File: src/rtl/e203_oitf_pkg.sv
// Shared types and helpers for the outstanding instruction track FIFO.
// Entry payload layout and the wrapping pointer increment live here.
package e203_oitf_pkg;

    localparam int E203_RFIDX_WIDTH = 5;
    localparam int E203_PC_WIDTH    = 32;
    // Widest itag for the largest supported depth (16 entries).
    localparam int PTR_MAX_W        = 4;

    typedef struct packed {
        logic [E203_RFIDX_WIDTH-1:0] rdidx;
        logic                        rdwen;
        logic                        rdfpu;
        logic [E203_PC_WIDTH-1:0]    pc;
    } oitf_entry_t;

    typedef struct packed {
        logic                 flag;
        logic [PTR_MAX_W-1:0] ptr;
    } oitf_ptr_t;

    // Advance a circular pointer; the flag toggles on every wrap so that
    // equal pointers can be told apart as empty (flags equal) or full.
    function automatic oitf_ptr_t ptr_inc(input logic [PTR_MAX_W-1:0] ptr,
                                          input logic                 flag,
                                          input int unsigned          depth);
        oitf_ptr_t res;
        if (32'(ptr) == depth - 32'd1) begin
            res.ptr  = '0;
            res.flag = ~flag;
        end else begin
            res.ptr  = ptr + PTR_MAX_W'(1);
            res.flag = flag;
        end
        return res;
    endfunction

endpackage

File: src/rtl/e203_oitf_match.sv
// Compares one dispatch operand against every outstanding destination
// register and raises a hazard flag on any hit.
module e203_oitf_match #(
    parameter int DEPTH   = 2,
    parameter int RFIDX_W = 5
) (
    input  logic [DEPTH-1:0]              vld,
    input  logic [DEPTH-1:0]              rdwen,
    input  logic [DEPTH-1:0]              rdfpu,
    input  logic [DEPTH-1:0][RFIDX_W-1:0] rdidx,
    input  logic [RFIDX_W-1:0]            idx,
    input  logic                          en,
    input  logic                          fpu,
    output logic                          match
);

    logic [DEPTH-1:0] hit;

    generate
        for (genvar gi = 0; gi < DEPTH; gi++) begin : g_hit
            assign hit[gi] = vld[gi] & rdwen[gi] & (rdfpu[gi] == fpu) & (rdidx[gi] == idx);
        end
    endgenerate

    assign match = en & (|hit);

endmodule

File: src/rtl/e203_exu_oitf_trk.sv
// Outstanding instruction track FIFO: allocates itags at dispatch, exposes
// the oldest entry to write-back and flags RAW/WAW hazards for dispatch.
module e203_exu_oitf_trk
    import e203_oitf_pkg::*;
#(
    parameter int DEPTH   = 2,
    parameter int ITAG_W  = $clog2(DEPTH),
    parameter int RFIDX_W = 5,
    parameter int PC_W    = 32
) (
    input  logic               clk,
    input  logic               rst,

    input  logic               dis_ena,
    output logic               dis_ready,
    output logic [ITAG_W-1:0]  dis_ptr,
    input  logic [RFIDX_W-1:0] dis_rdidx,
    input  logic               dis_rdwen,
    input  logic               dis_rdfpu,
    input  logic [PC_W-1:0]    dis_pc,

    input  logic               ret_ena,
    output logic [ITAG_W-1:0]  ret_ptr,
    output logic [RFIDX_W-1:0] ret_rdidx,
    output logic               ret_rdwen,
    output logic               ret_rdfpu,
    output logic [PC_W-1:0]    ret_pc,

    output logic               oitf_empty,
    output logic               oitf_full,

    input  logic [RFIDX_W-1:0] disp_rs1idx,
    input  logic [RFIDX_W-1:0] disp_rs2idx,
    input  logic [RFIDX_W-1:0] disp_rs3idx,
    input  logic [RFIDX_W-1:0] disp_rdidx,
    input  logic               disp_rs1en,
    input  logic               disp_rs2en,
    input  logic               disp_rs3en,
    input  logic               disp_rdwen,
    input  logic               disp_rs1fpu,
    input  logic               disp_rs2fpu,
    input  logic               disp_rs3fpu,
    input  logic               disp_rdfpu,
    output logic               oitfrd_match_disprs1,
    output logic               oitfrd_match_disprs2,
    output logic               oitfrd_match_disprs3,
    output logic               oitfrd_match_disprd
);

    logic [ITAG_W-1:0] alc_ptr_reg;
    logic [ITAG_W-1:0] ret_ptr_reg;
    logic              alc_flag_reg;
    logic              ret_flag_reg;
    logic [DEPTH-1:0]  vld_reg;
    logic [DEPTH-1:0]  vld_next;
    oitf_entry_t       entry_reg [DEPTH];

    oitf_ptr_t   alc_inc;
    oitf_ptr_t   ret_inc;
    oitf_entry_t new_entry;
    oitf_entry_t ret_entry;
    logic        ptr_eq;
    logic        dis_acc;
    logic        ret_acc;

    assign alc_inc = ptr_inc(PTR_MAX_W'(alc_ptr_reg), alc_flag_reg, DEPTH);
    assign ret_inc = ptr_inc(PTR_MAX_W'(ret_ptr_reg), ret_flag_reg, DEPTH);

    assign ptr_eq     = (alc_ptr_reg == ret_ptr_reg);
    assign oitf_empty = ptr_eq & (alc_flag_reg == ret_flag_reg);
    assign oitf_full  = ptr_eq & (alc_flag_reg != ret_flag_reg);
    assign dis_ready  = ~oitf_full;

    // Acceptance uses only registered full/empty, so a retire while empty
    // can never pop the entry being written in the same cycle.
    assign dis_acc = dis_ena & ~oitf_full;
    assign ret_acc = ret_ena & ~oitf_empty;

    assign new_entry.rdidx = E203_RFIDX_WIDTH'(dis_rdidx);
    assign new_entry.rdwen = dis_rdwen;
    assign new_entry.rdfpu = dis_rdfpu;
    assign new_entry.pc    = E203_PC_WIDTH'(dis_pc);

    always_comb begin
        vld_next = vld_reg;
        if (dis_acc) begin
            vld_next[alc_ptr_reg] = 1'b1;
        end
        if (ret_acc) begin
            vld_next[ret_ptr_reg] = 1'b0;
        end
    end

    always_ff @(posedge clk) begin
        if (rst) begin
            alc_ptr_reg  <= '0;
            ret_ptr_reg  <= '0;
            alc_flag_reg <= 1'b0;
            ret_flag_reg <= 1'b0;
            vld_reg      <= '0;
            for (int i = 0; i < DEPTH; i++) begin
                entry_reg[i] <= '0;
            end
        end else begin
            vld_reg <= vld_next;
            if (dis_acc) begin
                entry_reg[alc_ptr_reg] <= new_entry;
                alc_ptr_reg            <= ITAG_W'(alc_inc.ptr);
                alc_flag_reg           <= alc_inc.flag;
            end
            if (ret_acc) begin
                ret_ptr_reg  <= ITAG_W'(ret_inc.ptr);
                ret_flag_reg <= ret_inc.flag;
            end
        end
    end

    assign dis_ptr   = alc_ptr_reg;
    assign ret_ptr   = ret_ptr_reg;
    assign ret_entry = entry_reg[ret_ptr_reg];
    assign ret_rdidx = RFIDX_W'(ret_entry.rdidx);
    assign ret_rdwen = ret_entry.rdwen;
    assign ret_rdfpu = ret_entry.rdfpu;
    assign ret_pc    = PC_W'(ret_entry.pc);

    // Flattened entry view shared by the four operand comparators.
    logic [DEPTH-1:0]              ent_rdwen;
    logic [DEPTH-1:0]              ent_rdfpu;
    logic [DEPTH-1:0][RFIDX_W-1:0] ent_rdidx;

    generate
        for (genvar gi = 0; gi < DEPTH; gi++) begin : g_ent
            assign ent_rdwen[gi] = entry_reg[gi].rdwen;
            assign ent_rdfpu[gi] = entry_reg[gi].rdfpu;
            assign ent_rdidx[gi] = RFIDX_W'(entry_reg[gi].rdidx);
        end
    endgenerate

    logic [3:0][RFIDX_W-1:0] op_idx;
    logic [3:0]              op_en;
    logic [3:0]              op_fpu;
    logic [3:0]              op_match;

    assign op_idx = {disp_rdidx, disp_rs3idx, disp_rs2idx, disp_rs1idx};
    assign op_en  = {disp_rdwen, disp_rs3en,  disp_rs2en,  disp_rs1en};
    assign op_fpu = {disp_rdfpu, disp_rs3fpu, disp_rs2fpu, disp_rs1fpu};

    generate
        for (genvar gi = 0; gi < 4; gi++) begin : g_match
            e203_oitf_match #(
                .DEPTH   (DEPTH),
                .RFIDX_W (RFIDX_W)
            ) u_match (
                .vld   (vld_reg),
                .rdwen (ent_rdwen),
                .rdfpu (ent_rdfpu),
                .rdidx (ent_rdidx),
                .idx   (op_idx[gi]),
                .en    (op_en[gi]),
                .fpu   (op_fpu[gi]),
                .match (op_match[gi])
            );
        end
    endgenerate

    assign oitfrd_match_disprs1 = op_match[0];
    assign oitfrd_match_disprs2 = op_match[1];
    assign oitfrd_match_disprs3 = op_match[2];
    assign oitfrd_match_disprd  = op_match[3];

endmodule

File: config.mk
export PLATFORM = ihp-sg13g2
export DESIGN_NAME = e203_exu_oitf_trk
export DESIGN_NICKNAME = d
export VERILOG_FILES = /design/src/rtl/e203_oitf_pkg.sv /design/src/rtl/e203_oitf_match.sv /design/src/rtl/e203_exu_oitf_trk.sv
export SDC_FILE = /design/constraint.sdc
export NUM_CORES = 1
export LEC_CHECK = 0
export ABC_AREA = 0
export BUFFER_PORTS_ARGS = -buffer_cell sg13g2_buf_2
export CORE_UTILIZATION = 30
export CTS_CLUSTER_DIAMETER = 50
export DETAILED_ROUTE_END_ITERATION = 12
export REMOVE_ABC_BUFFERS = 1
export SYNTH_ARGS = -nofsm -noshare
export SYNTH_HDL_FRONTEND = slang
export SYNTH_SLANG_ARGS = --single-unit
File: constraint.sdc
create_clock -name clk -period 1.1 [get_ports clk]
set_clock_uncertainty 0.15 [all_clocks]
set_input_delay 0.165 -clock clk [delete_from_list [all_inputs] [get_ports clk]]
set_output_delay 0.165 -clock clk [all_outputs]
set_load 0.03 [all_outputs]
* Word level (Yosys, flattened, before mapping)
Memory sizes are Yosys's and may differ from the RTL's. A register that Yosys moved wholly into a read port is not among the register bits.
Cells that the tools add are included.
** Word-level totals
- Bits in latches :: 0
- Word-level logic and storage cells :: 91
- Input bits :: 71
- Output and inout port bits :: 48
- Bits in writable memories :: 78
- Bits in registers :: 6
- Memory bits (read-only) :: 0
- Memories kept :: 1
** Operators by class
- Multiply operators :: 0
- Shift-type cells :: 0
- Equal/unequal tests :: 19
- Div/mod/pow operators :: 0
- Bitwise logic cells :: 33
- Add/subtract/negate cells :: 2
- Magnitude comparators :: 4
- Reduce and logical (&&, ||, !) cells :: 9
- Muxes and demuxes :: 18
** Memory list
- entry_reg :: words 2, width 39, read ports 3, clocked after memory_dff 1, wr ports 2, line e203_exu_oitf_trk.sv:56 : oitf_entry_t entry_reg [DEPTH];
** Operator list (number)
- == test 5 bit :: 8
- two-way mux 39 bit :: 1
- OR reduction 39 bit :: 1
- bitwise AND 1 bit :: 26
- two-way mux 1 bit :: 13
- == test 1 bit :: 10
- OR reduction 2 bit :: 4
- < comparator 1 x 2 -> 1 bit (second input constant) :: 2
- two-way mux 2 bit :: 2
- inverter 1 bit :: 4
- AND reduction 2 bit :: 2
- adder 1 bit (second input constant) :: 2
- bitwise AND 2 bit :: 1
- demux 1 bit (select 1 bit) :: 2
- greater-or-equal comparator 1 bit (second input constant) :: 2
- logical AND 1 bit :: 2
- inverter 2 bit :: 1
- bitwise OR 2 bit :: 1
- inequality test 1 bit :: 1

* Depth between registers and ports, before layout
Gate-level depths: netlist of the first run.
- Depth in word-level cells :: 9
- Depth in mapped cells :: 8
- Mapped depth without buffers :: 4

* Modules after synthesis
A second synthesis of the first run with hierarchy kept.
** Second synthesis, totals
- Cell total of the unflattened synthesis :: 473
- Area total of the unflattened synthesis :: 8117.6 µm²
** By module, submodules not included
- e203_exu_oitf_trk :: seq. area each 4164.0 µm², cells an instance 393, area an instance 7130.6 µm², instances 1
- e203_oitf_match :: seq. area each 0.0 µm², cells an instance 20, area an instance 246.8 µm², instances 4

* Worst setup path before layout of the first run
Ideal clock, no wire load.
- Kind :: reg-to-output
- From :: register ret_ptr_reg, in the netlist ret_ptr
- To :: output dis_ready
- Required time :: 0.785 ns
- Arrival time :: 0.936 ns
- Stages on the path, launching flop included :: 5
- Setup slack :: -0.151 ns
- Path buffers :: 1
- Path through :: dfrbpq_1 buf_8 xor2_1 nor2b_1 inv_1
** On the way
- Cells in the longest elaborated chain, start to end :: 3
** Ends and longest elaborated chain
- from (decl) :: line e203_exu_oitf_trk.sv:51 : logic [ITAG_W-1:0] ret_ptr_reg;
- from (signal assigned) :: line e203_exu_oitf_trk.sv:112 : ret_ptr_reg <= ITAG_W'(ret_inc.ptr);
- == test 1 bit :: line e203_exu_oitf_trk.sv:69 : assign ptr_eq = (alc_ptr_reg == ret_ptr_reg);
- bitwise AND 1 bit :: line e203_exu_oitf_trk.sv:71 : assign oitf_full = ptr_eq & (alc_flag_reg != ret_flag_reg);
- via oitf_full :: line e203_exu_oitf_trk.sv:30 : output logic oitf_full,
- inverter 1 bit :: line e203_exu_oitf_trk.sv:72 : assign dis_ready = ~oitf_full;
- to (decl) :: line e203_exu_oitf_trk.sv:15 : output logic dis_ready,
The timed path passes the listed nets, and every way through them passes these cells.

==> metrics.md, run 1 <==
| Metric | Value |
|---|---|
| Pwr dens | `727 mW/mm²` |
| Global-route wire length before repair | `between 30000 and 40000 µm` |
| Die Area | `0.0419 mm²` |
| Post-synthesis cell area | `roughly 0.0087 mm²` |
| Worst Path Buf+Inv | `1` |
| Area Overhead vs Synth | `68.8%` |
| Core area | `0.0282 mm²` |
| Vias in the first global route | `approximately 4600` |
| Crit path cell chain | `xor2_1, nor4_2, nand4_1, a21oi_1, buf_2` |
| Crit Path Class | `reg2out` |
| YS warnings | `1` |
| DRT Pass-1 Iters | `4` |
| Register area | `between 0.004 and 0.005 mm²` |
| Starting Density | `30.7%` |
| Max FFs per register | `78` |
| Worst-path maximum fanout | `4` |
| IO buf count | `between 100 and 150` |
| Worst-Margin Slew | `between 200 and 250 ps` |
| Slew margin rel. | `90.7%` |
| Ant. Diodes | `0` |
| Final setup fails | `131` |
| Worst EP arrival | `1160 ps` |
| CP max stage cell | `dfrbpq_2` |
| # IOs | `119` |
| R2R Path Start | `ret_flag_reg` |
| Yosys cell types | `24` |
| CP Launch Type | `flop` |
| Fraction of layout cells with a size suffix above 1 | `between 40% and 50%` |
| Overall routing resource usage | `approximately 6.4%` |
| Worst EP required | `around 780 ps` |
| Crit path largest cell delay | `roughly 210 ps` |
| Critical Path Source | `entry_reg[0][37]` |
| Vias | `around 4300` |
| DR DRC count | `0` |
| WL final | `20900 µm` |
| Syn avg cell area | `roughly 17 µm²` |
| Cts bufs inserted | `17` |
| Largest net degree at the start of global routing | `17` |
| Slew Limit Fails | `0` |
| N_taps | `0` |
| HPWL Detailed | `approximately 15000 µm` |
| Minimum clock period | `between 1000 and 1500 ps` |
| CTS Root Cell | `buf_8` |
| Hold crit path type | `in2reg` |
| Total gr overflow | `0` |
| Period utilization | `135%` |
| Synth Instances | `510` |
| Nets | `919` |
| Placed Area | `between 0.01 and 0.015 mm²` |
| MaxCap Viol Count | `0` |
| Fmax | `between 600 and 700 MHz` |
| Register area share after synthesis | `between 40% and 50%` |
| Yosys reg bits | `85` |
| Die Height | `205 µm` |
| Clock Sinks | `85` |
| RSZ-0062 raised after global routing | `true` |
| Filler instances | `around 1500` |
| Status | `finished with violations` |
| Routed WL per cell | `24.4 µm` |
| H-Tree Depth | `4` |
| Gpl congestion | `approximately 0.49` |
| Setup TNS | `-21230 ps` |
| Via density | `about 5.1` |
| Final Hold Violating Endpoints | `0` |
| Worst skew pair latency | `around 300 ps` |
| Post-DRT Antenna Nets | `0` |
| Clk slew on worst S/H paths | `30 ps` |
| PnR worst setup slack | `-380 ps` |
| Top cell family by delay on the critical path | `simple AND/OR/NAND/NOR gates` |
| Detailed Route Iter0 Violations | `139` |
| Hold path startpoint | `rst` |
| Peak VDD IR | `about 19 mV` |
| Leak | `between 0.9 and 1 µW` |
| Number of max-fanout violations in the final report | `1` |
| Site Rows | `44` |
| Utilization after layout | `between 50% and 60%` |
| Deepest clock path buffer count | `2` |
| CTS tree | `done` |
| Multi-input gate area | `0.00468 mm²` |
| Die width | `around 200 µm` |
| Setup crit end kind | `primary output` |
| Initial antenna violation count | `0` |
| Final Cell Area | `between 0.01 and 0.015 mm²` |
| Failing checks | `max-fanout violations, negative setup slack` |
[power breakdown]
group | switching (µW) | internal (µW)
Combinational | 1170 | 1610
Clock | 1030 | 2210
Sequential | 104 | 4490
[cells in the final DEF (no fill, tap or decap), types with 7 or more instances in the layout]
cell type and count:
dfrbpq_2 13, a21oi_2 72, xnor2_1 26, buf_8 44, buf_16 36, dfrbpq_1 72, buf_1 57, nand4_1 8
a21oi_1 14, mux2_1 39, buf_2 88, tiehi 85, nand2_2 117, dlygate4sd3_1 41, buf_4 32, nor4_2 7
inv_1 15, xor2_1 26, nand2_1 42
[kinds of logic (layout without fill, tap and decap cells)]
| logic type | Yosys count | count (layout) | synth area share, % |
|---|---|---|---|
| and+or+nand+nor | 190 | 190 | 16.8 |
| AOI/OAI and AO/OA | 90 | 90 | 9.71 |
| DFF | 85 | 85 | 48.1 |
| xor gates and xnor gates | 52 | 52 | 8.72 |
| buffers and inverters | 52 | 315 | 8.16 |
| muxes | 40 | 40 | 8.39 |
| other | 1 | 85 | 0.0839 |
[path summary, 6_finish.rpt]
kind                         end  slack, ps  cells past startpoint
min             entry_reg[1][33]         80                      4
max          oitfrd_match_disprd       -380                      5
max reg2reg     entry_reg[0][22]       -200                      9
min reg2reg      entry_reg[0][1]        140                      2
[metal layers]
layer	wire (µm)	vias to the layer above	share of wire (%)	track usage (%)
Metal2	12000	1958	57	16.0
Metal3	8720	38	42	10.1
Metal5	0	-	0	0
Metal1	-	2350	-	-
Metal4	180	2	0.86	0
[worst register-to-register path: stages, from the launching register on]
cell and delay, ps:
dfrbpq_2 190, xor2_1 120, buf_1 80, buf_2 90, buf_8 80, a21oi_2 120
buf_8 140, buf_16 90, nand2_2 50, a21oi_2 70
[timing repair]
action                                 4_1_cts  5_1_grt
endpoints found under the hold margin       80        0
hold buffers                                41        0
gates resized for setup                    121      214
setup buffers                               13       12
pin swaps                                   24      104
setup endpoints to repair                  128      133
[final cells by class]
cell class,count,area share (%)
Multi-Input combinational cell,372,32.1
Sequential cell,85,28.7
Inverter,6,0.249
Clock buffer,17,5.13
Clock inverter,11,0.410
Timing Repair Buffer,281,29.2
Tie cell,85,4.23
[through the flow]
stage	power, µW	std cells	hold slack [ps]	setup slack [ps]
finish	10600	857	78.0	-380
CTS	10200	847	50.7	-389
floorplan	5530	548	64.9	-366
detailed placement	6420	766	138	-170
global route	11000	857	61.8	-471
global placement	6410	765	135	-174
[Yosys cell counts]
library cell	number	area share, %
a21oi_1	83	8.7
nor4_1	8	1.0
mux2_1	40	8.4
inv_1	5	0.31
buf_4	9	1.5
buf_8	11	3.0
nand2_1	159	13
a21o_1	2	0.29
o21ai_1	2	0.21
dfrbpq_1	85	48
nor2b_1	2	0.21
xor2_1	26	4.4
inv_2	1	0.084
a21oi_2	3	0.50
or3_2	1	0.17
buf_2	9	0.94
nor3_1	2	0.21
nand2b_1	1	0.10
buf_16	2	1.0
nor2_1	9	0.76
tiehi	1	0.084
buf_1	15	1.3
xnor2_1	26	4.4
nand4_1	8	1.0
No activity file was read; power rests on OpenSTA's default activity.
==> inputs of run 2 (changes only) <==
==> constraint.sdc (replaced) <==
create_clock -name clk -period 1.1 [get_ports clk]
set_clock_uncertainty 0.15 [all_clocks]
set_input_delay 0.11 -clock clk [delete_from_list [all_inputs] [get_ports clk]]
set_output_delay 0.11 -clock clk [all_outputs]
set_load 0.03 [all_outputs]
==> metrics.md, run 2 (synthesized netlist as in run 1, its figures left out) <==
| Metric | Value |
|---|---|
| Status | `finished with violations (unchanged)` |
| Failing checks | `max-fanout violations, negative setup slack (unchanged)` |
| Leak | `0.990 µW (was 0.995 µW)` |
| Deepest clock path buffer count | `2 (unchanged)` |
| Hold path startpoint | `entry_reg[0][25] (was rst)` |
| Slew margin rel. | `91.8% (was 90.7%)` |
| RSZ-0062 raised after global routing | `true (unchanged)` |
| Total gr overflow | `0 (unchanged)` |
| WL final | `20600 µm (was 20900 µm)` |
| Crit Path Class | `reg2out (unchanged)` |
| Starting Density | `30.7% (unchanged)` |
| Most common cell after layout, fill and taps aside | `nand2_2 (unchanged)` |
| Crit path cell chain | `nand2_2, buf_1, nor4_2, nand4_1, a21oi_1, buf_2 (was xor2_1, nor4_2, nand4_1, a21oi_1, buf_2)` |
| Setup crit end kind | `primary output (unchanged)` |
| Worst-path maximum fanout | `4 (unchanged)` |
| CP Launch Type | `flop (unchanged)` |
| Largest net degree at the start of global routing | `17 (unchanged)` |
| Post-DRT Antenna Nets | `0 (unchanged)` |
| Clock Sinks | `85 (unchanged)` |
| Worst EP arrival | `1180 ps (was 1160 ps)` |
| Ant. Diodes | `0 (unchanged)` |
| Hold slack | `144 ps (was 78.0 ps)` |
| DR DRC count | `0 (unchanged)` |
| Vias | `4256 (was 4348)` |
| Period utilization | `131% (was 135%)` |
| Gpl congestion | `0.493 (was 0.492)` |
| H-Tree Depth | `4 (unchanged)` |
| Minimum clock period | `1440 ps (was 1480 ps)` |
| CTS Root Cell | `buf_8 (unchanged)` |
| Peak VDD IR | `25.9 mV (was 19.4 mV)` |
| HPWL Detailed | `15100 µm (was 15200 µm)` |
| Fraction of layout cells with a size suffix above 1 | `52.6% (was 49.0%)` |
| R2R Path Start | `ret_flag_reg (unchanged)` |
| Filler instances | `1541 (was 1544)` |
| Initial antenna violation count | `0 (unchanged)` |
| Die Area | `0.0419 mm² (unchanged)` |
| Core area | `0.0282 mm² (unchanged)` |
| Fmax | `695 MHz (was 676 MHz)` |
| MaxCap Viol Count | `0 (unchanged)` |
| Worst reg2reg endpoint | `entry_reg[0][22] (unchanged)` |
| Global-route wire length before repair | `31100 µm (was 30700 µm)` |
| Most frequent cells in the layout | `nand2_2, buf_2, tiehi (unchanged)` |
| Hold crit path type | `reg2reg (was in2reg)` |
| Register area | `0.00419 mm² (about the same)` |
| Vias in the first global route | `4624 (was 4578)` |
| CP max stage cell | `dfrbpq_2 (unchanged)` |
| Worst-Margin Slew | `205 ps (was 234 ps)` |
| Die Height | `205 µm (unchanged)` |
| Number of max-fanout violations in the final report | `1 (unchanged)` |
| Pwr dens | `723 mW/mm² (was 727 mW/mm²)` |
| Final setup fails | `129 (was 131)` |
| Min-Delay Path Depth | `2 (was 4)` |
| IO buf count | `118 (unchanged)` |
| End of the worst hold path | `entry_reg[0][25] (was entry_reg[1][33])` |
| PnR worst setup slack | `-340 ps (was -380 ps)` |
| Area Overhead vs Synth | `68.9% (was 68.8%)` |
| FF-to-FF setup slack | `-170 ps (was -200 ps)` |
| N_taps | `0 (unchanged)` |
| Clk slew on worst S/H paths | `30 ps (about the same)` |
| Nets | `914 (was 919)` |
| Site Rows | `44 (unchanged)` |
| CTS tree | `done (unchanged)` |
| Slew Limit Fails | `0 (unchanged)` |
| Crit path largest cell delay | `190 ps (was 210 ps)` |
| Pre-CTS WS | `-153 ps (was -170 ps)` |
| R2R depth | `9 (unchanged)` |
| Worst EP required | `840 ps (was 780 ps)` |
| Final Hold Violating Endpoints | `0 (unchanged)` |
| Routed WL per cell | `24.2 µm (was 24.4 µm)` |
| Via density | `5.00 (was 5.07)` |
| Die width | `205 µm (unchanged)` |
| DRT Pass-1 Iters | `4 (unchanged)` |
| Cts bufs inserted | `17 (unchanged)` |
| Multi-input gate area | `0.00478 mm² (was 0.00468 mm²)` |
| # IOs | `119 (unchanged)` |
| Max FFs per register | `78 (unchanged)` |
| Worst skew pair latency | `300 ps (about the same)` |
| Overall routing resource usage | `6.50% (was 6.38%)` |
| Detailed Route Iter0 Violations | `96 (was 139)` |
run 2: cell types whose count changed in the layout (fill, tap and decap cells not counted), moves of 3 or more:
cell / previous run / this run
nand2_2: 117 / 140
buf_2: 88 / 96
buf_8: 44 / 35
nand2_1: 42 / 19
buf_1: 57 / 50
mux2_2: 1 / 4
mux2_1: 39 / 36
run 2: final cells by class:
cell class / instances / area share (%)
multi-input cells: 372 / 32.7
flip-flops and latches: 85 / 28.7
repair buffers: 276 / 28.6
clock buffers: 17 / 5.13
tie cells: 85 / 4.22
clock inverters: 11 / 0.410
inverters: 6 / 0.248
run 2: power breakdown:
group / switching [µW] / total, µW / internal (µW)
combinational: 1170 / 2720 / 1560
sequential: 101 / 4590 / 4490
clock: 1040 / 3250 / 2210
total: 2310 / 10600 / 8250
run 2: critical path: cells and delay by family (launching register included):
family | cells | cell delay (ps)
and+or+nand+nor | 3 | 380
buffers and inverters | 2 | 230
DFF | 1 | 190
AOI/OAI and AO/OA | 1 | 90
run 2: how the worst max path moves through the flow:
stage | from | to | slack, ps | cells after the start
final | vld_reg[0] | oitfrd_match_disprd | -340 | 6
after global routing | vld_reg[0] | oitfrd_match_disprd | -430 | 6
after CTS | entry_reg[0][33] | oitfrd_match_disprd | -330 | 6
after detailed placement | ret_flag_reg | entry_reg[0][31] | -150 | 8
after global placement | ret_flag_reg | entry_reg[1][6] | -120 | 7
after floorplan | ret_flag_reg | entry_reg[1][37] | -370 | 4
run 2: timing repair:
action                                  in CTS  in global routing
setup buffers                               17                 16
gates resized for setup                    280                 72
pin swaps                                  153                 66
hold buffers                                42                  0
endpoints found under the setup margin     128                131
hold endpoints to repair                    81                  0
run 2: per-layer routing:
metal	routed length [µm]	vias up	GRT usage (%)
Metal1	-	2337	-
Metal2	11800	1901	16.7
Metal3	8670	18	10.0
Metal4	97	0	0
Metal5	0	-	0
run 2: metrics by stage:
stage | power, µW | instances | utilization, % | TNS (ps) | cell area, µm²
finish | 10600 | 852 | 51.9 | -16880 | 14600
global route | 10900 | 852 | 51.9 | -25510 | 14600
CTS | 10400 | 840 | 50.0 | -17190 | 14100
detailed placement | 6410 | 756 | 38.3 | -9870 | 10800
global placement | 6400 | 756 | 38.3 | -7590 | 10800
floorplan | 5530 | 548 | - | -36640 | 8590
==> inputs of run 3 (changes only) <==
Settings changed: CORE_UTILIZATION 30 to 40, SETUP_SLACK_MARGIN set to 0.3.
==> metrics.md, run 3 (synthesized netlist as in run 1, its figures left out) <==
| Metric | Value |
|---|---|
| Via density | `5.32 (was 5.00)` |
| R2R depth | `8 (was 9)` |
| Inst Count DP | `750 (was 756)` |
| Total gr overflow | `0 (unchanged)` |
| Core area | `0.0210 mm² (was 0.0282 mm²)` |
| Slew margin rel. | `89.4% (was 91.8%)` |
| Worst EP required | `840 ps (about the same)` |
| R2R Path Start | `ret_flag_reg (unchanged)` |
| MaxCap Viol Count | `0 (unchanged)` |
| IO buf count | `118 (unchanged)` |
| Status | `finished with violations (unchanged)` |
| Critical path depth | `6 (unchanged)` |
| Finished Layout Cells | `851 (was 852)` |
| FF-to-FF setup slack | `-170 ps (about the same)` |
| Starting Density | `41.1% (was 30.7%)` |
| CTS tree | `done (unchanged)` |
| Vias | `4526 (was 4256)` |
| Vias in the first global route | `4884 (was 4624)` |
| Crit Path Class | `reg2out (unchanged)` |
| Clk slew on worst S/H paths | `30 ps (about the same)` |
| Final Hold Violating Endpoints | `0 (unchanged)` |
| Worst Path Buf+Inv | `2 (unchanged)` |
| Period utilization | `129% (was 131%)` |
| Final setup fails | `131 (was 129)` |
| Global-route wire length before repair | `34200 µm (was 31100 µm)` |
| Setup crit end kind | `primary output (unchanged)` |
| Routed WL per cell | `26.2 µm (was 24.2 µm)` |
| Pre-CTS WS | `-121 ps (was -153 ps)` |
| Deepest clock path buffer count | `2 (unchanged)` |
| Minimum clock period | `1420 ps (was 1440 ps)` |
| # IOs | `119 (unchanged)` |
| Most frequent cells in the layout | `nand2_2, buf_2, tiehi (unchanged)` |
| Worst-path maximum fanout | `4 (unchanged)` |
| N_taps | `0 (unchanged)` |
| Fmax | `706 MHz (was 695 MHz)` |
| Worst-Margin Slew | `266 ps (was 205 ps)` |
| Worst skew pair latency | `290 ps (was 300 ps)` |
| Die width | `182 µm (was 205 µm)` |
| H-Tree Depth | `4 (unchanged)` |
| Largest net degree at the start of global routing | `17 (unchanged)` |
| Die Area | `0.0331 mm² (was 0.0419 mm²)` |
| CTS Root Cell | `buf_8 (unchanged)` |
| RSZ-0062 raised after global routing | `true (unchanged)` |
| CP max stage cell | `dfrbpq_2 (unchanged)` |
| Critical Path Source | `entry_reg[1][33] (was vld_reg[0])` |
| Worst reg2reg endpoint | `entry_reg[1][14] (was entry_reg[0][22])` |
| Number of max-fanout violations in the final report | `1 (unchanged)` |
| Crit path cell chain | `nand2_2, buf_1, nor4_2, nand4_1, a21oi_1, buf_2 (unchanged)` |
| Placed Area | `0.0107 mm² (was 0.0108 mm²)` |
| DR DRC count | `0 (unchanged)` |
| Fraction of layout cells with a size suffix above 1 | `49.1% (was 52.6%)` |
| Overall routing resource usage | `8.98% (was 6.50%)` |
| DRT Pass-1 Iters | `4 (unchanged)` |
| Site Rows | `38 (was 44)` |
| Ant. Diodes | `0 (unchanged)` |
| Setup TNS | `-15560 ps (was -16880 ps)` |
| Gpl congestion | `0.543 (was 0.493)` |
| Worst setup path endpoint | `oitfrd_match_disprs2 (was oitfrd_match_disprd)` |
| Hold crit path type | `in2reg (was reg2reg)` |
| Cts bufs inserted | `17 (unchanged)` |
| Peak VDD IR | `15.0 mV (was 25.9 mV)` |
| PnR worst setup slack | `-316 ps (was -340 ps)` |
| Crit path largest cell delay | `190 ps (about the same)` |
| Area Overhead vs Synth | `68.5% (was 68.9%)` |
| Final Cell Area | `0.0146 mm² (about the same)` |
| Leak | `0.562 µW (was 0.990 µW)` |
| Initial antenna violation count | `0 (unchanged)` |
| Worst EP arrival | `1160 ps (was 1180 ps)` |
| Top cell family by delay on the critical path | `simple AND/OR/NAND/NOR gates (unchanged)` |
| Failing checks | `max-fanout violations, negative setup slack (unchanged)` |
| Pwr dens | `729 mW/mm² (was 723 mW/mm²)` |
| WL final | `22300 µm (was 20600 µm)` |
| Max FFs per register | `78 (unchanged)` |
| HPWL Detailed | `15400 µm (was 15100 µm)` |
| Detailed Route Iter0 Violations | `235 (was 96)` |
| Hold path startpoint | `ret_ena (was entry_reg[0][25])` |
| Post-DRT Antenna Nets | `0 (unchanged)` |
| Hold slack | `4.49 ps (was 144 ps)` |
| Clock Sinks | `85 (unchanged)` |
| Slew Limit Fails | `0 (unchanged)` |
| Nets | `913 (was 914)` |
| CP Launch Type | `flop (unchanged)` |
| Die Height | `182 µm (was 205 µm)` |
run 3: worst min path at each step:
stage / cells after the start / slack, ps / to
finish: 4 / 4 / ret_flag_reg
CTS: 4 / -20 / ret_flag_reg
detailed placement: 2 / 140 / entry_reg[0][13]
global placement: 2 / 130 / entry_reg[1][25]
floorplan: 1 / 10 / entry_reg[1][37]
global route: 4 / 9 / ret_flag_reg
run 3: area by class of cell:
cell class | count | area (µm²)
clock buffer | 17 | 749
timing repair buffer | 275 | 4270
tie | 85 | 617
multi-input combinational | 372 | 4660
inverter | 6 | 36.3
fill | 917 | 6460
clock inverter | 11 | 59.9
sequential | 85 | 4190
run 3: through the flow:
step	power, µW	utilization [%]
floorplan	5530	-
global placement	6360	51.0
detailed placement	6390	51.0
CTS	10400	66.8
global route	11000	69.3
finish	10600	69.3
run 3: what timing repair did:
item                                    4_1_cts  5_1_grt
endpoints found under the setup margin      133      133
pin swaps                                   128       78
hold buffers                                 43        0
hold endpoints to repair                     80        0
resized for setup                           278       60
setup buffers                                21        9
run 3: routing by layer:
metal | wire length, µm | vias up | track usage, %
Metal1 | - | 2332 | -
Metal3 | 9020 | 99 | 13.0
Metal2 | 12600 | 2089 | 24.0
Metal4 | 587 | 6 | 0.284
Metal5 | 24 | - | 0
run 3: tightest hold or removal path: stages:
cell,delay (ps)
buf_2,60
o21ai_1,70
or3_2,100
a21oi_1,70
run 3: where the power goes:
group	total (µW)	switching (µW)	internal, µW
Combinational	2790	1190	1600
Sequential	4600	109	4490
Clock	3230	1030	2200
Total	10600	2320	8300
